--- src/rtl/led_pattern_sequencer.sv ---
// Prescaled LED pattern sequencer: alternate, walking-one rotate, bounce or binary count.
// Optional brightness gating is built when LED_PWM_EN is defined.
module led_pattern_sequencer #(
  parameter int unsigned LED_WIDTH = 8,
  parameter int unsigned TICK_BIT  = 23,
  parameter int unsigned PWM_DUTY  = 8
) (
  input  logic                 clk,
  input  logic                 rst,
  input  logic                 en,
  input  logic [1:0]           mode,
  output logic                 step,
  output logic [LED_WIDTH-1:0] LED
);

  localparam int unsigned CNT_W = 32;

  typedef enum logic [1:0] {
    MODE_ALT    = 2'd0,
    MODE_ROT    = 2'd1,
    MODE_BOUNCE = 2'd2,
    MODE_COUNT  = 2'd3
  } mode_e;

  typedef enum logic {
    DIR_LEFT  = 1'b0,
    DIR_RIGHT = 1'b1
  } dir_e;

  if (LED_WIDTH < 2 || LED_WIDTH > 32 || TICK_BIT < 1 || TICK_BIT > 30 || PWM_DUTY > 16)
  begin : g_param_range
    $error("led_pattern_sequencer: parameter out of range");
  end

  logic [CNT_W-1:0]     counter_q, counter_d;
  logic [LED_WIDTH-1:0] pattern_q, pattern_d;
  dir_e                 dir_q, dir_d;
  mode_e                cur_mode_q, cur_mode_d;
  logic                 loaded_q, loaded_d;
  logic                 step_q, step_d;

  // Seed value loaded on the first step and on every mode change.
  function automatic logic [LED_WIDTH-1:0] init_pattern(input logic [1:0] m);
    return (m == MODE_COUNT) ? '0 : LED_WIDTH'(1);
  endfunction

  // Prescaler and per-step pattern update.
  always_comb begin
    counter_d  = counter_q;
    pattern_d  = pattern_q;
    dir_d      = dir_q;
    cur_mode_d = cur_mode_q;
    loaded_d   = loaded_q;
    step_d     = 1'b0;

    if (en) begin
      if (counter_q[TICK_BIT]) begin
        counter_d = '0;
        step_d    = 1'b1;
        if (!loaded_q || (mode != cur_mode_q)) begin
          pattern_d  = init_pattern(mode);
          dir_d      = DIR_LEFT;
          cur_mode_d = mode_e'(mode);
          loaded_d   = 1'b1;
        end else begin
          case (cur_mode_q)
            MODE_ALT: begin
              pattern_d = (pattern_q == LED_WIDTH'(1)) ? LED_WIDTH'(2) : LED_WIDTH'(1);
            end
            MODE_ROT: begin
              pattern_d = {pattern_q[LED_WIDTH-2:0], pattern_q[LED_WIDTH-1]};
            end
            MODE_BOUNCE: begin
              // Reverse on reaching an end so the end LED is lit for a single step.
              if (dir_q == DIR_LEFT) begin
                if (pattern_q[LED_WIDTH-1]) begin
                  pattern_d = pattern_q >> 1;
                  dir_d     = DIR_RIGHT;
                end else begin
                  pattern_d = pattern_q << 1;
                end
              end else begin
                if (pattern_q[0]) begin
                  pattern_d = pattern_q << 1;
                  dir_d     = DIR_LEFT;
                end else begin
                  pattern_d = pattern_q >> 1;
                end
              end
            end
            MODE_COUNT: begin
              pattern_d = pattern_q + LED_WIDTH'(1);
            end
            default: begin
              pattern_d = pattern_q;
            end
          endcase
        end
      end else begin
        counter_d = counter_q + CNT_W'(1);
      end
    end
  end

  always_ff @(posedge clk or posedge rst) begin
    if (rst) begin
      counter_q  <= '0;
      pattern_q  <= '0;
      dir_q      <= DIR_LEFT;
      cur_mode_q <= MODE_ALT;
      loaded_q   <= 1'b0;
      step_q     <= 1'b0;
    end else begin
      counter_q  <= counter_d;
      pattern_q  <= pattern_d;
      dir_q      <= dir_d;
      cur_mode_q <= cur_mode_d;
      loaded_q   <= loaded_d;
      step_q     <= step_d;
    end
  end

  assign step = step_q;

`ifdef LED_PWM_EN
  logic [3:0] pwm_cnt_q, pwm_cnt_d;
  logic       pwm_on_q, pwm_on_d;

  // Free-running brightness window; duty of 16 keeps the gate permanently open.
  always_comb begin
    pwm_cnt_d = pwm_cnt_q + 4'(1);
    pwm_on_d  = (5'(pwm_cnt_q) < 5'(PWM_DUTY));
  end

  always_ff @(posedge clk or posedge rst) begin
    if (rst) begin
      pwm_cnt_q <= '0;
      pwm_on_q  <= 1'b0;
    end else begin
      pwm_cnt_q <= pwm_cnt_d;
      pwm_on_q  <= pwm_on_d;
    end
  end

  assign LED = pattern_q & {LED_WIDTH{pwm_on_q}};
`else
  assign LED = pattern_q;
`endif

endmodule

--- config.mk ---
export PLATFORM = ihp-sg13g2
export DESIGN_NAME = led_pattern_sequencer
export DESIGN_NICKNAME = d
export VERILOG_FILES = /design/src/rtl/led_pattern_sequencer.sv
export SDC_FILE = /design/constraint.sdc
export NUM_CORES = 1
export LEC_CHECK = 0
export BUFFER_PORTS_ARGS = -buffer_cell sg13g2_buf_2
export CELL_PAD_IN_SITES_DETAIL_PLACEMENT = 1
export CELL_PAD_IN_SITES_GLOBAL_PLACEMENT = 1
export CORE_AREA = 30 30 164 101
export DETAILED_ROUTE_END_ITERATION = 10
export DIE_AREA = 0 0 194 131
export GPL_ROUTABILITY_DRIVEN = 0
export PLACE_DENSITY = 0.73
export SLEW_MARGIN = 30
export SYNTH_ARGS = -nofsm -noshare
export SYNTH_HDL_FRONTEND = slang
export SYNTH_SLANG_ARGS = --single-unit
--- constraint.sdc ---
create_clock -name clk -period 1.1 [get_ports clk]
set_clock_uncertainty 0.05 [all_clocks]
set_input_delay 0.165 -clock clk [delete_from_list [all_inputs] [get_ports clk]]
set_output_delay 0.165 -clock clk [all_outputs]
set_load 0.02 [all_outputs]
==> results of run 1 <==
[layout make-up]
cell class	instances	area, um2	area share
clock inverters	3	16.33	0.003352
clock buffers	13	159.7	0.03277
inverters	13	70.76	0.01453
multi-input cells	185	1911	0.3922
repair buffers	100	869.1	0.1784
flip-flops and latches	37	1845	0.3788
[power breakdown]
part	switching [W]	internal, W	total (W)
Sequential	0.0000518	0.00198	0.00203
Clock	0.000332	0.000349	0.000681
Combinational	0.000169	0.000136	0.000305
[cells by family after synthesis]
logic type,Yosys count,share of synthesized area
compound gates,54,0.1400
xor+xnor,22,0.08409
buf+inv,22,0.03631
simple gates,106,0.2480
flops,37,0.4773
mux,3,0.01433
[final timing paths]
kind,startpoint,end,slack (ps),depth (start not counted)
worst min-delay path,mode[0],cur_mode_q[0],80,3
worst max register to register,counter_q[12],counter_q[21],-100,6
min in group asynchronous,rst,LED[5],200,2
max in group asynchronous,rst,LED[2],490,4
worst min register to register,loaded_q,loaded_q,250,1
worst max-delay path,counter_q[12],counter_q[21],-100,6
[layer usage]
| layer | global-route usage | part of all wire |
|---|---|---|
| Metal2 | 0.1034 | 0.49 |
| Metal3 | 0.09146 | 0.50 |
| Metal4 | 0 | 0.011 |
| Metal5 | 0 | 0.0026 |
[sequential cells by signal, summed over array words and instances (netlist names)]
name and count:
LED 8, counter_q 24, cur_mode_q 2, dir_q 1, loaded_q 1, step 1
[synth_stat cells]
master / count / area share
buf_2: 1 / 0.0024
nand3b_1: 1 / 0.0033
nand4_1: 8 / 0.023
nor4_1: 2 / 0.0057
nand2b_1: 6 / 0.014
and4_1: 2 / 0.0076
or3_1: 1 / 0.0033
xnor2_1: 9 / 0.034
buf_1: 8 / 0.015
a22oi_1: 3 / 0.0086
nor4_2: 2 / 0.011
nor2_2: 3 / 0.0086
inv_1: 13 / 0.019
a21oi_1: 15 / 0.036
nand2_1: 30 / 0.057
or2_1: 2 / 0.0048
and3_1: 2 / 0.0067
o21ai_1: 28 / 0.067
nor2_1: 22 / 0.042
nand3_1: 8 / 0.019
dfrbpq_1: 37 / 0.48
a221oi_1: 4 / 0.015
nor3_1: 7 / 0.017
a21o_1: 4 / 0.013
and2_1: 8 / 0.019
mux2_1: 3 / 0.014
xor2_1: 13 / 0.050
nor2b_1: 2 / 0.0048
[metrics by stage]
stage / cell area, um2 / utilization / std cells
final: 4872 / 0.5366 / 351
after global routing: 4872 / 0.5366 / 351
after CTS: 4714 / 0.5192 / 342
after detailed placement: 4445 / 0.4896 / 318
after global placement: 4445 / 0.4896 / 318
after floorplan: 3810 / - / 244
[worst max-delay path, delay by kind of cell, from the launching register on]
kind / cells / cell delay (ps)
xor gates and xnor gates: 1 / 140
and+or+nand+nor: 4 / 540
DFF: 1 / 200
buffers and inverters: 1 / 150
[timing repair]
item	CTS	global route
endpoints found under the setup margin	19	27
pin swaps	12	18
resized for setup	10	29
setup buffers	8	9
==> flow_metrics.env, run 1 <==
export IMPL_cts_tree="built"
export IMPL_min_path_type="in -> reg"
export IMPL_root_buffer="buf_4"
export IMPL_fin_crit_sh=1.088
export IMPL_rsz0062_at_grt="yes"
export IMPL_initial_core_util=0.4183
export IMPL_yosysSeqAreaShare=0.4773
export IMPL_drt_vias_per_instance=5.832
export IMPL_die_area_mm2=0.02541
export IMPL_hold_buffers=0
export IMPL_tns_ps=-701.3
export IMPL_clk_pin_slew_ps=50
export IMPL_powerDensity_mw_per_mm2=619.1
export IMPL_drv_fanout=0
export IMPL_diodes=0
export IMPL_dr_wl_metal4_um=101
export IMPL_total_power_w=0.003016
export IMPL_core_area_mm2=0.009079
export IMPL_grt_pass1_wl_um=14050
export IMPL_pre_cts_ws_ps=-141.4
export IMPL_synth_net_count=249
export IMPL_criticalPathCategory="reg -> reg"
export IMPL_worstMarginPinSlew_ps=216.7
export IMPL_synth_warnings=1
export IMPL_grtUsageTotal=0.04854
export IMPL_ir_drop_mv=5.873
export IMPL_maxCapViolations=0
export IMPL_drive_gt1_frac=0.2393
export IMPL_grt_pass1_vias=2249
export IMPL_metal2_length_um=4426
export IMPL_maxSlewHeadroom=0.9136
export IMPL_final_nets=351
export IMPL_leakage_nw=248.7
export IMPL_syn_inst=244
export IMPL_cts_buffers=9
export IMPL_timing_final_ws_setup_ps=-96.25
export IMPL_arrival_ps=1250
export IMPL_setup_viol_count_final=11
export IMPL_avgRoutedWirePerCell_um=25.87
export IMPL_cts_sinks=37
export IMPL_grt_antenna_before_repair=0
export IMPL_place_hpwl_um=7074
export IMPL_io_pins=14
export IMPL_drt_pass1_iter_count=4
export IMPL_whs_ps=84.95
export IMPL_netlist_area_mm2=0.003798
export IMPL_crit_chain="nand3_1 > nor4_2 > buf_2 > nand4_1 > xor2_1 > nor2_1"
export IMPL_wl_metal3_um=4528
export IMPL_drc=0
export IMPL_initialDrtViolationCount=74
export IMPL_final_common_cell="buf_1"
export IMPL_overflow=0
export IMPL_n_tap_cell=0
export IMPL_layout_common_cells="buf_1, buf_2, o21ai_1"
export IMPL_finalWirelength_um=9080
export IMPL_status="finished, violations left"
export IMPL_port_buffers=13
export IMPL_die_w_um=194
export IMPL_slew_violations=0
export IMPL_worstPathMaxFanout=4
export IMPL_period_needed_ps=1196
export IMPL_htreeDepth=3
export IMPL_vias=2047
export IMPL_grt_max_degree=9
export IMPL_dieHeight_um=131
export IMPL_area_growth_synth_to_final_pct=28.28
export IMPL_clock_latency_ps=230
export IMPL_cts_max_path_buffers=2
export IMPL_start_kind="flip-flop"
export IMPL_cp_slowest_cell="dfrbpq_2"
export IMPL_synth_seq_cells=37
export IMPL_syn_area_per_cell_um2=15.56
export IMPL_worstPathRequired_ps=1150
export IMPL_n_fill_cell=652
export IMPL_max_stage_delay_ps=200
export IMPL_hold_viol_final=0
export IMPL_synth_distinct_cells=28
export IMPL_fp_row_count=18
export IMPL_ant_nets=0
export IMPL_max_freq_ghz=0.8359
export IMPL_violations="setup timing"
export IMPL_crit_path_end_kind="flip-flop"
(Power assumes the default switching activity.)
==> inputs of run 2 (changes only) <==
--- a/config.mk
+++ b/config.mk
@@ -12,6 +12,7 @@
 export DETAILED_ROUTE_END_ITERATION = 10
 export DIE_AREA = 0 0 194 131
 export GPL_ROUTABILITY_DRIVEN = 0
+export MAX_ROUTING_LAYER = Metal4
 export PLACE_DENSITY = 0.73
 export SLEW_MARGIN = 30
 export SYNTH_ARGS = -nofsm -noshare
==> run 2 against run 1 <==
Compared with the run above: critical path type unchanged; critical path depth unchanged; routed wire length up 0.12%; clock-buffer cell count is the same; setup slack gained 3.2 ps; sequential power hardly changed; global-route usage up 1.8 points; register-to-register slack is essentially flat; total power grew 0.25%; fmax is 0.27% higher; highest routed layer is now Metal4; non-clock buffer count unchanged; cell count is the same; sequential share of layout area unchanged; the run still ends with setup timing unresolved.
==> flow_metrics.env, run 2 (synthesis results as in run 1) <==
export IMPL_status="finished, violations left"
export IMPL_violations="setup timing"
export IMPL_initialDrtViolationCount=89
export IMPL_htreeDepth=3
export IMPL_overflow=0
export IMPL_drt_pass1_iter_count=4
export IMPL_fp_row_count=18
export IMPL_regMostFlops="counter_q"
export IMPL_maxSlewHeadroom=0.9134
export IMPL_ant_nets=0
export IMPL_place_hpwl_um=7074
export IMPL_rsz0062_at_grt="yes"
export IMPL_worstMarginPinSlew_ps=217.1
export IMPL_arrival_ps=1250
export IMPL_slew_violations=0
export IMPL_port_buffers=13
export IMPL_worstPathMaxFanout=4
export IMPL_period_needed_ps=1193
export IMPL_n_tap_cell=0
export IMPL_grt_antenna_before_repair=0
export IMPL_cts_max_path_buffers=2
export IMPL_cts_buffers=9
export IMPL_worstPathRequired_ps=1150
export IMPL_clock_latency_ps=230
export IMPL_total_power_w=0.003024
export IMPL_io_pins=14
export IMPL_core_area_mm2=0.009079
export IMPL_die_area_mm2=0.02541
export IMPL_final_common_cell="buf_1"
export IMPL_setup_viol_count_final=12
export IMPL_cp_slowest_cell="nor4_2"
export IMPL_drt_vias_per_instance=5.826
export IMPL_fin_crit_sh=1.085
export IMPL_grt_pass1_vias=2268
export IMPL_ir_drop_mv=5.904
export IMPL_criticalPathCategory="reg -> reg"
export IMPL_cts_tree="built"
export IMPL_max_stage_delay_ps=210
export IMPL_initial_core_util=0.4183
export IMPL_leakage_nw=248.7
export IMPL_drive_gt1_frac=0.2393
export IMPL_avgRoutedWirePerCell_um=25.90
export IMPL_clk_pin_slew_ps=50
export IMPL_timing_final_ws_setup_ps=-93.09
export IMPL_area_growth_synth_to_final_pct=28.28
export IMPL_powerDensity_mw_per_mm2=620.7
export IMPL_layout_common_cells="buf_1, buf_2, o21ai_1"
export IMPL_grt_max_degree=9
export IMPL_diodes=0
export IMPL_largest_register_ffs=24
export IMPL_whs_ps=78.87
export IMPL_max_freq_ghz=0.8382
export IMPL_drv_fanout=0
export IMPL_root_buffer="buf_4"
export IMPL_dieHeight_um=131
export IMPL_cts_sinks=37
export IMPL_finalWirelength_um=9091
export IMPL_grtUsageTotal=0.06697
export IMPL_grt_pass1_wl_um=14070
export IMPL_drc=0
export IMPL_start_kind="flip-flop"
export IMPL_min_path_type="in -> reg"
export IMPL_die_w_um=194
export IMPL_crit_path_end_kind="flip-flop"
export IMPL_maxCapViolations=0
export IMPL_crit_chain="nand3_1 > nor4_2 > buf_2 > nand4_1 > xor2_1 > nor2_1"
export IMPL_vias=2045
export IMPL_final_nets=351
export IMPL_hold_viol_final=0
[run 2: cell counts in the layout (fill, tap and decap cells not counted)]
No cell type changed its count.
[run 2: report_power, final]
group,switching [W],internal (W),total (W)
combinational,0.000171,0.000136,0.000307
sequential,0.0000538,0.00198,0.00203
clock,0.000337,0.000349,0.000686
[run 2: critical path: cells and delay by family (launching register included)]
kind | cells | cell delay (ps)
flops | 1 | 200
xor+xnor | 1 | 140
simple gates | 4 | 540
buf+inv | 1 | 150
[run 2: per-layer routing]
metal | global-route usage | routed length, um | vias up
Metal5 | - | 0 | -
Metal4 | 0 | 88 | 0
Metal2 | 0.1038 | 4450 | 943
Metal1 | - | - | 1077
Metal3 | 0.09118 | 4552 | 25
[run 2: cell type report]
class	instances	area, um2
Fill cell	652	4208
Multi-Input combinational cell	185	1911
Sequential cell	37	1845
Timing Repair Buffer	100	869.1
Clock buffer	13	159.7
Inverter	13	70.76
Clock inverter	3	16.33
[run 2: worst paths after layout]
path,start,endpoint,slack [ps],cells past startpoint
setup / recovery,counter_q[7],counter_q[21],-90,6
max in group asynchronous,rst,LED[2],490,4
hold reg to reg,loaded_q,loaded_q,250,1
min in group asynchronous,rst,LED[5],190,2
hold / removal,mode[0],cur_mode_q[0],80,3
setup reg to reg,counter_q[7],counter_q[21],-90,6
[run 2: through the flow]
stage | area (um2) | util | cells | TNS (ps) | worst slack [ps]
floorplan | 3810 | - | 244 | -32.48 | -26.45
global route | 4872 | 0.5366 | 351 | -2264 | -252.6
detailed placement | 4445 | 0.4896 | 318 | -1071 | -141.4
global placement | 4445 | 0.4896 | 318 | -283.9 | -53.44
finish | 4872 | 0.5366 | 351 | -659.8 | -93.09
CTS | 4714 | 0.5192 | 342 | -1147 | -161.8
[run 2: timing repair]
item,4_1_cts,5_1_grt
resized for setup,10,29
hold buffers,0,0
setup buffers,8,9
pin swaps,12,18
endpoints found under the hold margin,0,0
setup endpoints to repair,19,27
